===== config.mk =====
export PLATFORM = asap7
export DESIGN_NAME = ucdp_afifo_rdburst
export DESIGN_NICKNAME = d
export VERILOG_FILES = /design/src/rtl/ucdp_afifo_rdburst_pkg.sv /design/src/rtl/ucdp_skid2.sv /design/src/rtl/ucdp_afifo_rdburst.sv
export SDC_FILE = /design/constraint.sdc
export NUM_CORES = 1
export LEC_CHECK = 0
export BUFFER_PORTS_ARGS = -buffer_cell BUFx3_ASAP7_75t_R
export CAP_MARGIN = 10
export CORE_MARGIN = 1.5
export CORE_UTILIZATION = 45
export CORNER = BC
export DETAILED_ROUTE_END_ITERATION = 10
export GPL_TIMING_DRIVEN = 1
export PLACE_DENSITY = 0.65
export REMOVE_ABC_BUFFERS = 1
export SLEW_MARGIN = 20
export SYNTH_ARGS = -nofsm -noshare
export SYNTH_HDL_FRONTEND = slang
export SYNTH_SLANG_ARGS = --single-unit

===== constraint.sdc =====
# times in ps, capacitances in fF
create_clock -name clk_i -period 386 [get_ports clk_i]
set_input_delay 57.9 -clock clk_i [delete_from_list [all_inputs] [get_ports clk_i]]
set_output_delay 57.9 -clock clk_i [all_outputs]
set_load 10 [all_outputs]

===== src/rtl/ucdp_afifo_rdburst_pkg.sv =====
// Shared types and constants for the async-FIFO read-side burst scheduler.
package ucdp_afifo_rdburst_pkg;

  typedef enum logic {
    IDLE  = 1'b0,
    BURST = 1'b1
  } state_e;

  localparam int unsigned STAT_WIDTH = 16;

endpackage


===== src/rtl/ucdp_skid2.sv =====
// Two-entry valid/ready buffer; entry 0 is always the head presented downstream.
module ucdp_skid2 #(
  parameter int unsigned width_p = 9
) (
  input  logic               clk_i,
  input  logic               rst_an_i,
  input  logic               push_i,
  input  logic [width_p-1:0] push_data_i,
  input  logic               ready_i,
  output logic               valid_o,
  output logic [width_p-1:0] data_o,
  output logic [1:0]         cnt_o
);

  logic [width_p-1:0] ent0_r;
  logic [width_p-1:0] ent1_r;
  logic [1:0]         cnt_r;
  logic               xfer;

  assign xfer    = (cnt_r != 2'd0) & ready_i;
  assign valid_o = (cnt_r != 2'd0);
  assign data_o  = ent0_r;
  assign cnt_o   = cnt_r;

  // Upstream never pushes into a full buffer, so a push with cnt==2 only happens alongside a transfer.
  always_ff @(posedge clk_i) begin
    if (!rst_an_i) begin
      ent0_r <= '0;
      ent1_r <= '0;
      cnt_r  <= 2'd0;
    end else begin
      case ({push_i, xfer})
        2'b11: begin
          if (cnt_r == 2'd2) begin
            ent0_r <= ent1_r;
            ent1_r <= push_data_i;
          end else begin
            ent0_r <= push_data_i;
          end
        end
        2'b01: begin
          ent0_r <= ent1_r;
          cnt_r  <= cnt_r - 2'd1;
        end
        2'b10: begin
          if (cnt_r == 2'd0) begin
            ent0_r <= push_data_i;
            cnt_r  <= 2'd1;
          end else if (cnt_r == 2'd1) begin
            ent1_r <= push_data_i;
            cnt_r  <= 2'd2;
          end
        end
        default: ;
      endcase
    end
  end

endmodule


===== src/rtl/ucdp_afifo_rdburst.sv =====
// Burst read scheduler downstream of the async FIFO target port.
// Optional statistics counters: define UCDP_AFIFO_RDBURST_STAT_EN.
//
// state | meaning
// IDLE  | waiting for fill level >= threshold or non-empty timeout
// BURST | popping up to rem_r words into the output buffer
module ucdp_afifo_rdburst
  import ucdp_afifo_rdburst_pkg::*;
#(
  parameter int unsigned dwidth_p    = 8,
  parameter int unsigned awidth_p    = 4,
  parameter int unsigned tmo_width_p = 8
) (
  input  logic                   clk_i,
  input  logic                   rst_an_i,
  input  logic                   fifo_empty_i,
  input  logic [dwidth_p-1:0]    fifo_rd_data_i,
  input  logic [awidth_p-1:0]    fifo_data_avail_i,
  output logic                   fifo_rd_en_o,
  input  logic [awidth_p-1:0]    cfg_thresh_i,
  input  logic [awidth_p-1:0]    cfg_maxlen_i,
  input  logic [tmo_width_p-1:0] cfg_tmo_i,
  output logic                   strm_valid_o,
  input  logic                   strm_ready_i,
  output logic [dwidth_p-1:0]    strm_data_o,
  output logic                   strm_last_o,
  output logic                   busy_o
`ifdef UCDP_AFIFO_RDBURST_STAT_EN
  ,
  input  logic                   stat_clr_i,
  output logic [STAT_WIDTH-1:0]  stat_bursts_o,
  output logic [STAT_WIDTH-1:0]  stat_tmo_o
`endif
);

  localparam logic [awidth_p-1:0]    ONE_A = {{(awidth_p-1){1'b0}}, 1'b1};
  localparam logic [tmo_width_p-1:0] ONE_T = {{(tmo_width_p-1){1'b0}}, 1'b1};

  state_e                 state_r;
  state_e                 state_nxt;
  logic [awidth_p-1:0]    rem_r;
  logic [tmo_width_p-1:0] tmo_cnt_r;
  logic [awidth_p-1:0]    thresh_eff;
  logic [awidth_p-1:0]    maxlen_eff;
  logic [awidth_p-1:0]    len_snap;
  logic                   thr_hit;
  logic                   tmo_hit;
  logic                   start;
  logic                   pop;
  logic [1:0]             buf_cnt;
  logic [dwidth_p:0]      buf_out;

  assign thresh_eff = (cfg_thresh_i == '0) ? ONE_A : cfg_thresh_i;
  assign maxlen_eff = (cfg_maxlen_i == '0) ? ONE_A : cfg_maxlen_i;
  assign len_snap   = (fifo_data_avail_i < maxlen_eff) ? fifo_data_avail_i : maxlen_eff;
  assign thr_hit    = (fifo_data_avail_i >= thresh_eff);
  assign tmo_hit    = !fifo_empty_i & (cfg_tmo_i != '0) & (tmo_cnt_r == (cfg_tmo_i - ONE_T));

  always_comb begin
    state_nxt = state_r;
    start     = 1'b0;
    pop       = 1'b0;
    case (state_r)
      IDLE: begin
        if (thr_hit || tmo_hit) begin
          start     = 1'b1;
          state_nxt = BURST;
        end
      end
      BURST: begin
        // Gated by reset so a burst interrupted by reset never pops in that cycle.
        pop = rst_an_i & !fifo_empty_i & (rem_r != '0) & (buf_cnt != 2'd2);
        if (pop && (rem_r == ONE_A)) begin
          state_nxt = IDLE;
        end
      end
      default: state_nxt = IDLE;
    endcase
  end

  always_ff @(posedge clk_i) begin
    if (!rst_an_i) begin
      state_r   <= IDLE;
      rem_r     <= '0;
      tmo_cnt_r <= '0;
    end else begin
      state_r <= state_nxt;
      if (start) begin
        rem_r <= len_snap;
      end else if (pop) begin
        rem_r <= rem_r - ONE_A;
      end
      if ((state_r != IDLE) || fifo_empty_i || start) begin
        tmo_cnt_r <= '0;
      end else if (tmo_cnt_r != '1) begin
        tmo_cnt_r <= tmo_cnt_r + ONE_T;
      end
    end
  end

  ucdp_skid2 #(
    .width_p (dwidth_p + 1)
  ) u_skid (
    .clk_i       (clk_i),
    .rst_an_i    (rst_an_i),
    .push_i      (pop),
    .push_data_i ({(rem_r == ONE_A), fifo_rd_data_i}),
    .ready_i     (strm_ready_i),
    .valid_o     (strm_valid_o),
    .data_o      (buf_out),
    .cnt_o       (buf_cnt)
  );

  assign fifo_rd_en_o = pop;
  assign strm_last_o  = buf_out[dwidth_p];
  assign strm_data_o  = buf_out[dwidth_p-1:0];
  assign busy_o       = (state_r == BURST) | (buf_cnt != 2'd0);

`ifdef UCDP_AFIFO_RDBURST_STAT_EN
  logic [STAT_WIDTH-1:0] stat_bursts_r;
  logic [STAT_WIDTH-1:0] stat_tmo_r;

  always_ff @(posedge clk_i) begin
    if (!rst_an_i || stat_clr_i) begin
      stat_bursts_r <= '0;
      stat_tmo_r    <= '0;
    end else begin
      if (start && (stat_bursts_r != '1)) begin
        stat_bursts_r <= stat_bursts_r + 1'b1;
      end
      if (start && !thr_hit && (stat_tmo_r != '1)) begin
        stat_tmo_r <= stat_tmo_r + 1'b1;
      end
    end
  end

  assign stat_bursts_o = stat_bursts_r;
  assign stat_tmo_o    = stat_tmo_r;
`endif

endmodule


Word-level counts from Yosys, hierarchy flattened. Cells that the tools add are included.

Input port bits: 32. Register bits: 33. Output and inout port bits: 12. Word-level logic and storage cells: 74.

$add $sub $neg: 4. Bitwise operators: 9. Order comparisons: 2. Reduce and logical (&&, ||, !) cells: 19. Multiplexer cells: 20. Equal/unequal tests: 14.

Operator list (number): $mux 9 (5); $pmux 9 s3 (1); $mux 4 (5); $pmux 9 s2 (1); $add 8x1->8 const B (1); $eq 8x8->1 (1); $logic_not 4->1 (2); $ne 8x8->1 const B (1); $reduce_bool 2->1 (4); $reduce_bool 8->1 (1); $sub 8x1->8 const B (1); $and 1x1->1 (6); $eq 2x2->1 const B (3); $ne 2x1->1 const B (3); $eq 2x1->1 const B (2); $eq 4x1->1 const B (1); $ge 4x4->1 (1); $lt 4x4->1 (1); $mux 1 (4); $mux 2 (2); $ne 2x2->1 const B (2); $pmux 2 s2 (1); $reduce_and 2->1 (2); $reduce_and 4->1 (1); other kinds (13) (16).

Logic depth before layout (Yosys ltp). Gate-level depths: netlist of the first run.

Depth in word-level cells: 8. Depth in mapped cells: 9. Depth with buffers taken out: 9.

Hierarchy. A second synthesis of the first run with hierarchy kept.

Cells, all modules: 268. Area, all modules: 32.338 µm².

By module, submodules not included: ucdp_afifo_rdburst (seq. area each 3.791 µm², instances 1, area an instance 17.554 µm², cells each 147); ucdp_skid2 (seq. area each 5.832 µm², instances 1, area an instance 14.784 µm², cells each 121).

Least setup slack after synthesis of the first run. OpenSTA, ideal clock, no wires.

Kind: input-to-reg. Start: input port rst_an_i. End: register rem_r[1]. Data required time: 375.9 ps. Path slack: 130.0 ps. Stages on the path: 8. Buffers on the path: 1. Setup time: 10.1 ps. Arrival: 245.9 ps. Cells stage by stage: BUFx2 -> AND4x1 -> NAND2x1 -> INVx2 -> AND2x2 -> XNOR2x2 -> AO21x1 -> OA211x2.

Longest elaborated chain between the ends: 5.

Ends and longest elaborated chain: start: declaration (RTL line ucdp_afifo_rdburst.sv:15) `input logic rst_an_i,`; $and 1x1->1 (3 in a row) (RTL line ucdp_afifo_rdburst.sv:72) `pop = rst_an_i & !fifo_empty_i & (rem_r != '0) & (buf_cnt != 2'd2);`; $mux 1 (RTL line ucdp_afifo_rdburst.sv:63) `case (state_r)`; named net fifo_rd_en_o (RTL line ucdp_afifo_rdburst.sv:19) `output logic fifo_rd_en_o,`; $reduce_bool 2->1 (no source line); end signal: assignment (RTL line ucdp_afifo_rdburst.sv:89) `rem_r <= len_snap;`; end signal: assignment (RTL line ucdp_afifo_rdburst.sv:91) `rem_r <= rem_r - ONE_A;`; end: declaration (RTL line ucdp_afifo_rdburst.sv:41) `logic [awidth_p-1:0] rem_r;`.

The timed path passes the listed nets, and every way through them passes these cells. A chain may end at the register's enable or synchronous reset.

Worst setup path in the final report of the first run.
Start: register u_skid.cnt_r[1], in the netlist u_skid.cnt_o[1]. End: output port fifo_rd_en_o.

Longest elaborated chain between the ends: 3.

Ends and longest elaborated chain: start: declaration (RTL line ucdp_skid2.sv:17) `logic [1:0] cnt_r;`; start signal: assignment (RTL line ucdp_skid2.sv:43) `cnt_r <= cnt_r - 2'd1;`; $ne 2x2->1 (RTL line ucdp_afifo_rdburst.sv:72); $and 1x1->1 (RTL line ucdp_afifo_rdburst.sv:72); $mux 1 (RTL line ucdp_afifo_rdburst.sv:63); end: declaration (RTL line ucdp_afifo_rdburst.sv:19).

Every way passes these cells.

==> impl_metrics.yaml, run 1 <==
die:
  die-area_um2: 128
  die_w_um: 11.3
  boundaryPins: 44
  dieHeight_um: 11.3
  core_um2: 66.9
  initial_core_util_pct: 46.3
  rows: 30
clock_network:
  tritoncts: "done"
  clockRootBuffer: "BUFx2"
  numClockSinks: 33
  cts_buffer_depth: 2
  h-tree-depth: 2
  postCtsSetupBuffers: 0
  cts_buffers: 5
  postCtsHoldBufs: 0
  ctsResizeCount: 0
  clk_pin_slew_ps: 23
  clk_latency_ps: 38
setup_path:
  crit_start: "u_skid.cnt_o[1]"
  worstRegToRegCells: 6
  r2r_end: "u_skid.cnt_o[0]"
  cp_common_cell: "NAND2x1"
  rrSetupSlack_ps: 122
  slowest_stage: "DFFHQNx1"
  worstPathRequired_ps: 328
  path_max_fanout: 8
  slowest_delay_ps: 53
  critical_path_arrival_ps: 223
  cp_cell_sequence: "INVx1 > NAND2x1 > AND4x1 > NAND2x1 > INVx2 > BUFx3"
  r2r-start: "u_skid.cnt_o[1]"
  end_kind: "output port"
  crit_type: "register to output port"
  cp-start-kind: "register"
power_and_ir_drop:
  internal_power_mw: 0.200
  comb_power_share_pct: 26.7
  pwr-share-clk_pct: 24.9
  p_seq_share_pct: 48.4
  total_leakage_power_nw: 22.0
  p_sw_mw: 0.0908
  ir_drop_mv: 1.42
  p_per_area_mw_per_mm2: 8070
  swShare_pct: 31.2
placement:
  hpwl_um: 437
  io_buffer_count: 43
  place.gp.congestion: 0.512
sta:
  setup_tns_ps: 0
  hold_violations: 0
  worst-slew-pin-transition_ps: 110
  finalMaxSlewViolations: 0
  period_minus_slack_ps: 281
  rsz0062_at_grt: "false"
  fmax_ghz: 3.56
  finalSetupViolations: 0
  hold_ws_ps: 33.7
  fin_skew_ps: 3.08
  maxSlewHeadroom_pct: 65.5
  fin_crit_sh_pct: 72.9
drt:
  viasPerCell: 6.43
  dr.pass1.iters: 4
  wl_m3_um: 246
  drtIter0Drc: 54
  wl_per_cell_um: 1.56
  dr_total_vias: 2264
  wl_m2_um: 232
  m4_length_um: 49
  ant_nets: 0
  wirelength_um: 548
  drc_errors: 0
synthesis:
  syn_area_per_cell_um2: 0.123
  netlist_area_um2: 31.0
  seq_area_frac_synth_pct: 31.0
  synth_area_leaders: "DFFHQNx1, NAND2x1, OA211x2"
  ys_async_sr_fraction_pct: 0
  netlist_instances: 253
  synth_top_area_cell: "DFFHQNx1"
  synth-main-ff-cell: "DFFHQNx1"
  ys_ff_latch: 33
  synth_top_area_share_pct: 31.0
  yosysUniqueCellTypes: 36
  yosysWarningCount: 1
final_layout:
  drive_above_1_share_pct: 37.7
  syn_to_final_growth_pct: 16.3
  antenna_cells: 0
  nNetsFinal: 323
grt:
  m4_usage_pct: 2.22
  grtUsagem3_pct: 10.3
  grt_busiest_layer: "M2"
  grt_max_degree: 29
  grt_overflow_total: 0
  grt.total_usage_pct: 5.51
  m2_usage_pct: 12.1
  grt_pass1_vias: 2151
  grt_pass1_wl_um: 921
worst_hold_path:
  worstHoldPathType: "input port to register"
  holdPathStages: 3
  worstHoldStart: "fifo_rd_data_i[4]"
  whs_endpoint: "u_skid.data_o[4]"
flow_run:
  maxCapViolations: 0
status:
  outcome: "finished clean"
[worst max path at each step]
stage | end | slack (ps)
3_5_place_dp | rem_r[2] | 108
4_1_cts | fifo_rd_en_o | 104
2_1_floorplan | rem_r[1] | 130
5_1_grt | fifo_rd_en_o | 93
6_report | fifo_rd_en_o | 105
3_3_place_gp | rem_r[2] | 109
[per-layer routing]
layer	share of wire [%]	vias up
M3	45	118
M5	3.6	0
M6	0	0
M7	0	-
M1	-	962
M2	42	1165
M4	8.9	19
[stage by stage]
stage	setup WS, ps	total power, mW	instance area [um^2]	utilization [%]	std cells
3_5_place_dp	108	0.224	35.4	53.0	344
6_report	105	0.291	36.1	53.9	352
3_3_place_gp	109	0.224	35.4	53.0	344
4_1_cts	104	0.293	36.1	53.9	352
2_1_floorplan	130	0.200	29.9	-	241
5_1_grt	92.8	0.301	36.1	53.9	352
[critical path, delay by kind of cell (launching register included)]
family                 cells  cell delay [ps]
buffers and inverters      3               61
flip-flops                 1               53
AND/OR/NAND/NOR            3               69
[layout make-up]
class	count	area, um^2
fill	383	30.9
multi-input combinational	173	18.8
sequential	33	9.62
timing repair buffer	43	3.76
tap	60	1.75
inverter	35	1.55
clock buffer	7	0.554
clock inverter	1	0.0729
[registers in the layout (all words and copies together), names as in the netlist]
name and cells:
u_skid.data_o 9, u_skid.ent1_r 9, tmo_cnt_r 8, rem_r 4
u_skid.cnt_o 2, state_r 1
[placed cells by master (no fill, tap or decap), types with 9 or more instances in the layout]
| cell type | count |
|---|---|
| BUFx3 | 43 |
| INVx1 | 34 |
| DFFHQNx1 | 33 |
| NAND2x1 | 29 |
| AO21x1 | 18 |
| OA211x2 | 18 |
| OAI21x1 | 14 |
| AND3x1 | 13 |
| AND2x2 | 10 |
| OA21x2 | 9 |
[power by group through the flow]
stage | logic (mW) | clock network (mW) | registers (mW)
2_1_floorplan | 0.0540 | 0 | 0.146
3_3_place_gp | 0.0782 | 0 | 0.146
5_1_grt | 0.0811 | 0.0785 | 0.141
4_1_cts | 0.0783 | 0.0737 | 0.141
3_5_place_dp | 0.0782 | 0 | 0.146
6_report | 0.0779 | 0.0725 | 0.141
[cells by family (layout without fill, tap and decap cells)]
| family | Yosys count | in the layout | synth area share [%] |
|---|---|---|---|
| AND/OR/NAND/NOR | 84 | 84 | 24.9 |
| AO/OA/AOI/OAI | 80 | 80 | 31.1 |
| buffers and inverters | 47 | 86 | 8.46 |
| flip-flops | 33 | 33 | 31.0 |
| XOR/XNOR | 8 | 8 | 4.14 |
| adder cells (fa/ha/maj) | 1 | 1 | 0.423 |
[synthesized netlist by cell type (3+ instances only)]
| cell type | instances |
|---|---|
| INVx1 | 34 |
| DFFHQNx1 | 33 |
| NAND2x1 | 29 |
| AO21x1 | 18 |
| OA211x2 | 18 |
| OAI21x1 | 14 |
| AND3x1 | 13 |
| AND2x2 | 10 |
| OA21x2 | 9 |
| NOR2x1 | 8 |
| OR3x1 | 7 |
| AOI221x1 | 6 |
| BUFx2 | 6 |
| OR2x2 | 5 |
| XOR2x2 | 5 |
| BUFx3 | 4 |
| AO32x1 | 3 |
| OR4x1 | 3 |
| XNOR2x2 | 3 |
(Power assumes the default switching activity.)
==> run 2: changes to the inputs <==
--- a/config.mk
+++ b/config.mk
@@ -5,6 +5,7 @@
 export SDC_FILE = /design/constraint.sdc
 export NUM_CORES = 1
 export LEC_CHECK = 0
+export ABC_AREA = 1
 export BUFFER_PORTS_ARGS = -buffer_cell BUFx3_ASAP7_75t_R
 export CAP_MARGIN = 10
 export CORE_MARGIN = 1.5
@@ -12,7 +13,7 @@
 export CORNER = BC
 export DETAILED_ROUTE_END_ITERATION = 10
 export GPL_TIMING_DRIVEN = 1
-export PLACE_DENSITY = 0.65
+export PLACE_DENSITY = 0.64
 export REMOVE_ABC_BUFFERS = 1
 export SLEW_MARGIN = 20
 export SYNTH_ARGS = -nofsm -noshare
==> constraint.sdc (replaced) <==
# times in ps, capacitances in fF
create_clock -name clk_i -period 288 [get_ports clk_i]
set_input_delay 43.2 -clock clk_i [delete_from_list [all_inputs] [get_ports clk_i]]
set_output_delay 43.2 -clock clk_i [all_outputs]
set_load 10 [all_outputs]
==> run 2 against run 1 <==
  * Critical path depth decreased by 1
  * First-iteration DRC count is 65% lower
  * Power rose by 69%
  * Clock-buffer cell count is 1 higher
  * Die area is 16% higher
  * Non-clock buffer count increased by 6
  * Critical endpoint unchanged
==> impl_metrics.yaml, run 2 <==
synthesis:
  ys_top_cells_by_count: "INVx1, NAND2x1, DFFHQNx1, NOR2x1, AO21x1"
  netlist_area_um2: 37.7
  synth_top_area_cell: "DFFHQNx1"
  netlist_instances: 327
  synth_top_area_share_pct: 25.5
  yosysUniqueCellTypes: 32
  synth_area_leaders: "DFFHQNx1, NAND2x1, AOI21x1"
  synth_most_common_cell: "INVx1"
  ys_async_sr_fraction_pct: 0
  syn_area_per_cell_um2: 0.115
  synth-main-ff-cell: "DFFHQNx1"
  yosysWarningCount: 1
  ys_ff_latch: 33
  seq_area_frac_synth_pct: 25.5
sta:
  setup_tns_ps: 0
  fin_skew_ps: 3.02
  hold_violations: 0
  fmax_ghz: 4.00
  finalMaxSlewViolations: 0
  fin_crit_sh_pct: 86.7
  finalSetupViolations: 0
  period_minus_slack_ps: 250
  rsz0062_at_grt: "false"
  worst-slew-pin-transition_ps: 68.8
  maxSlewHeadroom_pct: 78.5
clock_network:
  ctsResizeCount: 0
  tritoncts: "done"
  postCtsSetupBuffers: 0
  clk_pin_slew_ps: 24
  cts_buffers: 5
  postCtsHoldBufs: 0
  clockRootBuffer: "BUFx2"
  h-tree-depth: 2
  cts_buffer_depth: 2
  numClockSinks: 33
  clk_latency_ps: 38
setup_path:
  worstPathRequired_ps: 245
  crit_start: "u_skid.cnt_o[1]"
  r2r-start: "tmo_cnt_r[2]"
  cp_cell_sequence: "NOR2x2 > OR4x1 > AOI21x1 > BUFx3 > BUFx3"
  r2r_end: "tmo_cnt_r[1]"
  slowest_stage: "DFFHQNx1"
  cp-start-kind: "register"
  crit_type: "register to output port"
  worstRegToRegCells: 10
  cp_common_cell: "BUFx3"
  slowest_delay_ps: 56
  critical_path_arrival_ps: 207
  end_kind: "output port"
  rrSetupSlack_ps: 55
  path_max_fanout: 9
drt:
  dr.pass1.iters: 2
  dr_total_vias: 2631
  drtIter0Drc: 19
  wirelength_um: 681
  ant_nets: 0
  wl_per_cell_um: 1.54
  wl_m2_um: 294
  viasPerCell: 5.94
  drc_errors: 0
  m4_length_um: 42
  wl_m3_um: 320
power_and_ir_drop:
  total_leakage_power_nw: 26.5
  p_seq_share_pct: 39.1
  internal_power_mw: 0.327
  pwr-share-clk_pct: 27.5
  ir_drop_mv: 2.69
  swShare_pct: 33.6
  p_per_area_mw_per_mm2: 11100
  comb_power_share_pct: 33.4
  p_sw_mw: 0.166
final_layout:
  ff_latch_area_um2: 9.62
  fin_util_pct: 54.3
  drive_above_1_share_pct: 31.3
  final_cell_mix: "INVx1, BUFx3, NAND2x1"
  fill_cells: 489
  multi_input_area_um2: 24.7
  layout.cells.most_common: "INVx1"
  antenna_cells: 0
  nNetsFinal: 408
  stdcell_count: 443
  syn_to_final_growth_pct: 17.3
grt:
  grt.total_usage_pct: 5.80
  grt_overflow_total: 0
  grt_max_degree: 17
  grt_pass1_vias: 2612
  grt_pass1_wl_um: 1160
placement:
  place.gp.congestion: 0.508
  dp.cells: 435
  io_buffer_count: 43
  hpwl_um: 550
die:
  rows: 33
  die-area_um2: 148
  core_um2: 81.3
  initial_core_util_pct: 46.3
  die_w_um: 12.1
  boundaryPins: 44
  dieHeight_um: 12.1
worst_hold_path:
  worstHoldStart: "fifo_rd_data_i[0]"
  whs_endpoint: "u_skid.data_o[0]"
  worstHoldPathType: "input port to register"
  holdPathStages: 3
status:
  outcome: "finished clean"
flow_run:
  maxCapViolations: 0
==> run 2: changes by cell type after synthesis, sizes merged, moves of 4 or more <==
cell and change:
OR4 -4, NAND3 +8, OAI21 +5, OA21 +16, AND3 -12, OR3 -6
NOR2 +27, BUF -5, NAND2 +10, OA211 -15, INV +26, AOI21 +24
AO21 +9
==> run 2: layout make-up <==
type | instances | area share (%)
Sequential cell | 33 | 21.8
Timing Repair Buffer | 49 | 9.70
Multi-Input combinational cell | 226 | 56.0
Inverter | 61 | 6.14
Tap cell | 66 | 4.35
Clock buffer | 8 | 2.05
==> run 2: kinds of logic (layout without fill, tap and decap cells) <==
| group | count (synthesis) | in the layout | share of synthesized area [%] |
|---|---|---|---|
| buffers and inverters | 68 | 118 | 8.78 |
| XOR/XNOR | 8 | 8 | 3.41 |
| AO/OA/AOI/OAI | 113 | 113 | 34.2 |
| adder cells (fa/ha/maj) | 1 | 1 | 0.348 |
| flip-flops | 33 | 33 | 25.5 |
| AND/OR/NAND/NOR | 104 | 104 | 27.7 |
==> run 2: worst max-delay path by stage <==
stage	to	slack (ps)	depth (start not counted)
after floorplan	u_skid.ent1_r[0]	5	7
after global placement	rem_r[3]	46	13
after detailed placement	rem_r[3]	42	12
after CTS	fifo_rd_en_o	37	5
after global routing	fifo_rd_en_o	31	6
final	fifo_rd_en_o	38	5
==> run 2: power groups by stage <==
stage / Clock, mW / Combinational (mW) / Sequential, mW
2_1_floorplan: 0 / 0.124 / 0.200
3_3_place_gp: 0 / 0.165 / 0.200
3_5_place_dp: 0 / 0.166 / 0.200
4_1_cts: 0.137 / 0.166 / 0.193
5_1_grt: 0.143 / 0.172 / 0.193
6_report: 0.135 / 0.165 / 0.192
==> run 2: layer usage <==
layer  GRT usage (%)  share of wire [%]  up-vias
M4              2.03                6.2       17
M3              11.3                 47       76
M7                 0                  0        -
M2              13.1                 43     1372
M5              1.76                3.5        0
M1                 -                  -     1166
M6                 0                  0        0
==> run 2: stage by stage <==
stage	hold WS, ps	power, mW	setup slack (ps)	area, um^2
global route	19.7	0.508	30.8	44.2
floorplan	42.0	0.324	5.37	37.1
finish	20.9	0.492	38.3	44.2
global placement	44.6	0.364	45.7	43.3
CTS	20.2	0.496	37.3	44.2
detailed placement	45.1	0.365	41.9	43.3
==> run 2: worst max-delay path, delay by kind of cell, from the launching register on <==
family | cells | cell delay (ps)
simple gates | 2 | 41
flops | 1 | 56
compound gates | 1 | 19
buf+inv | 2 | 49
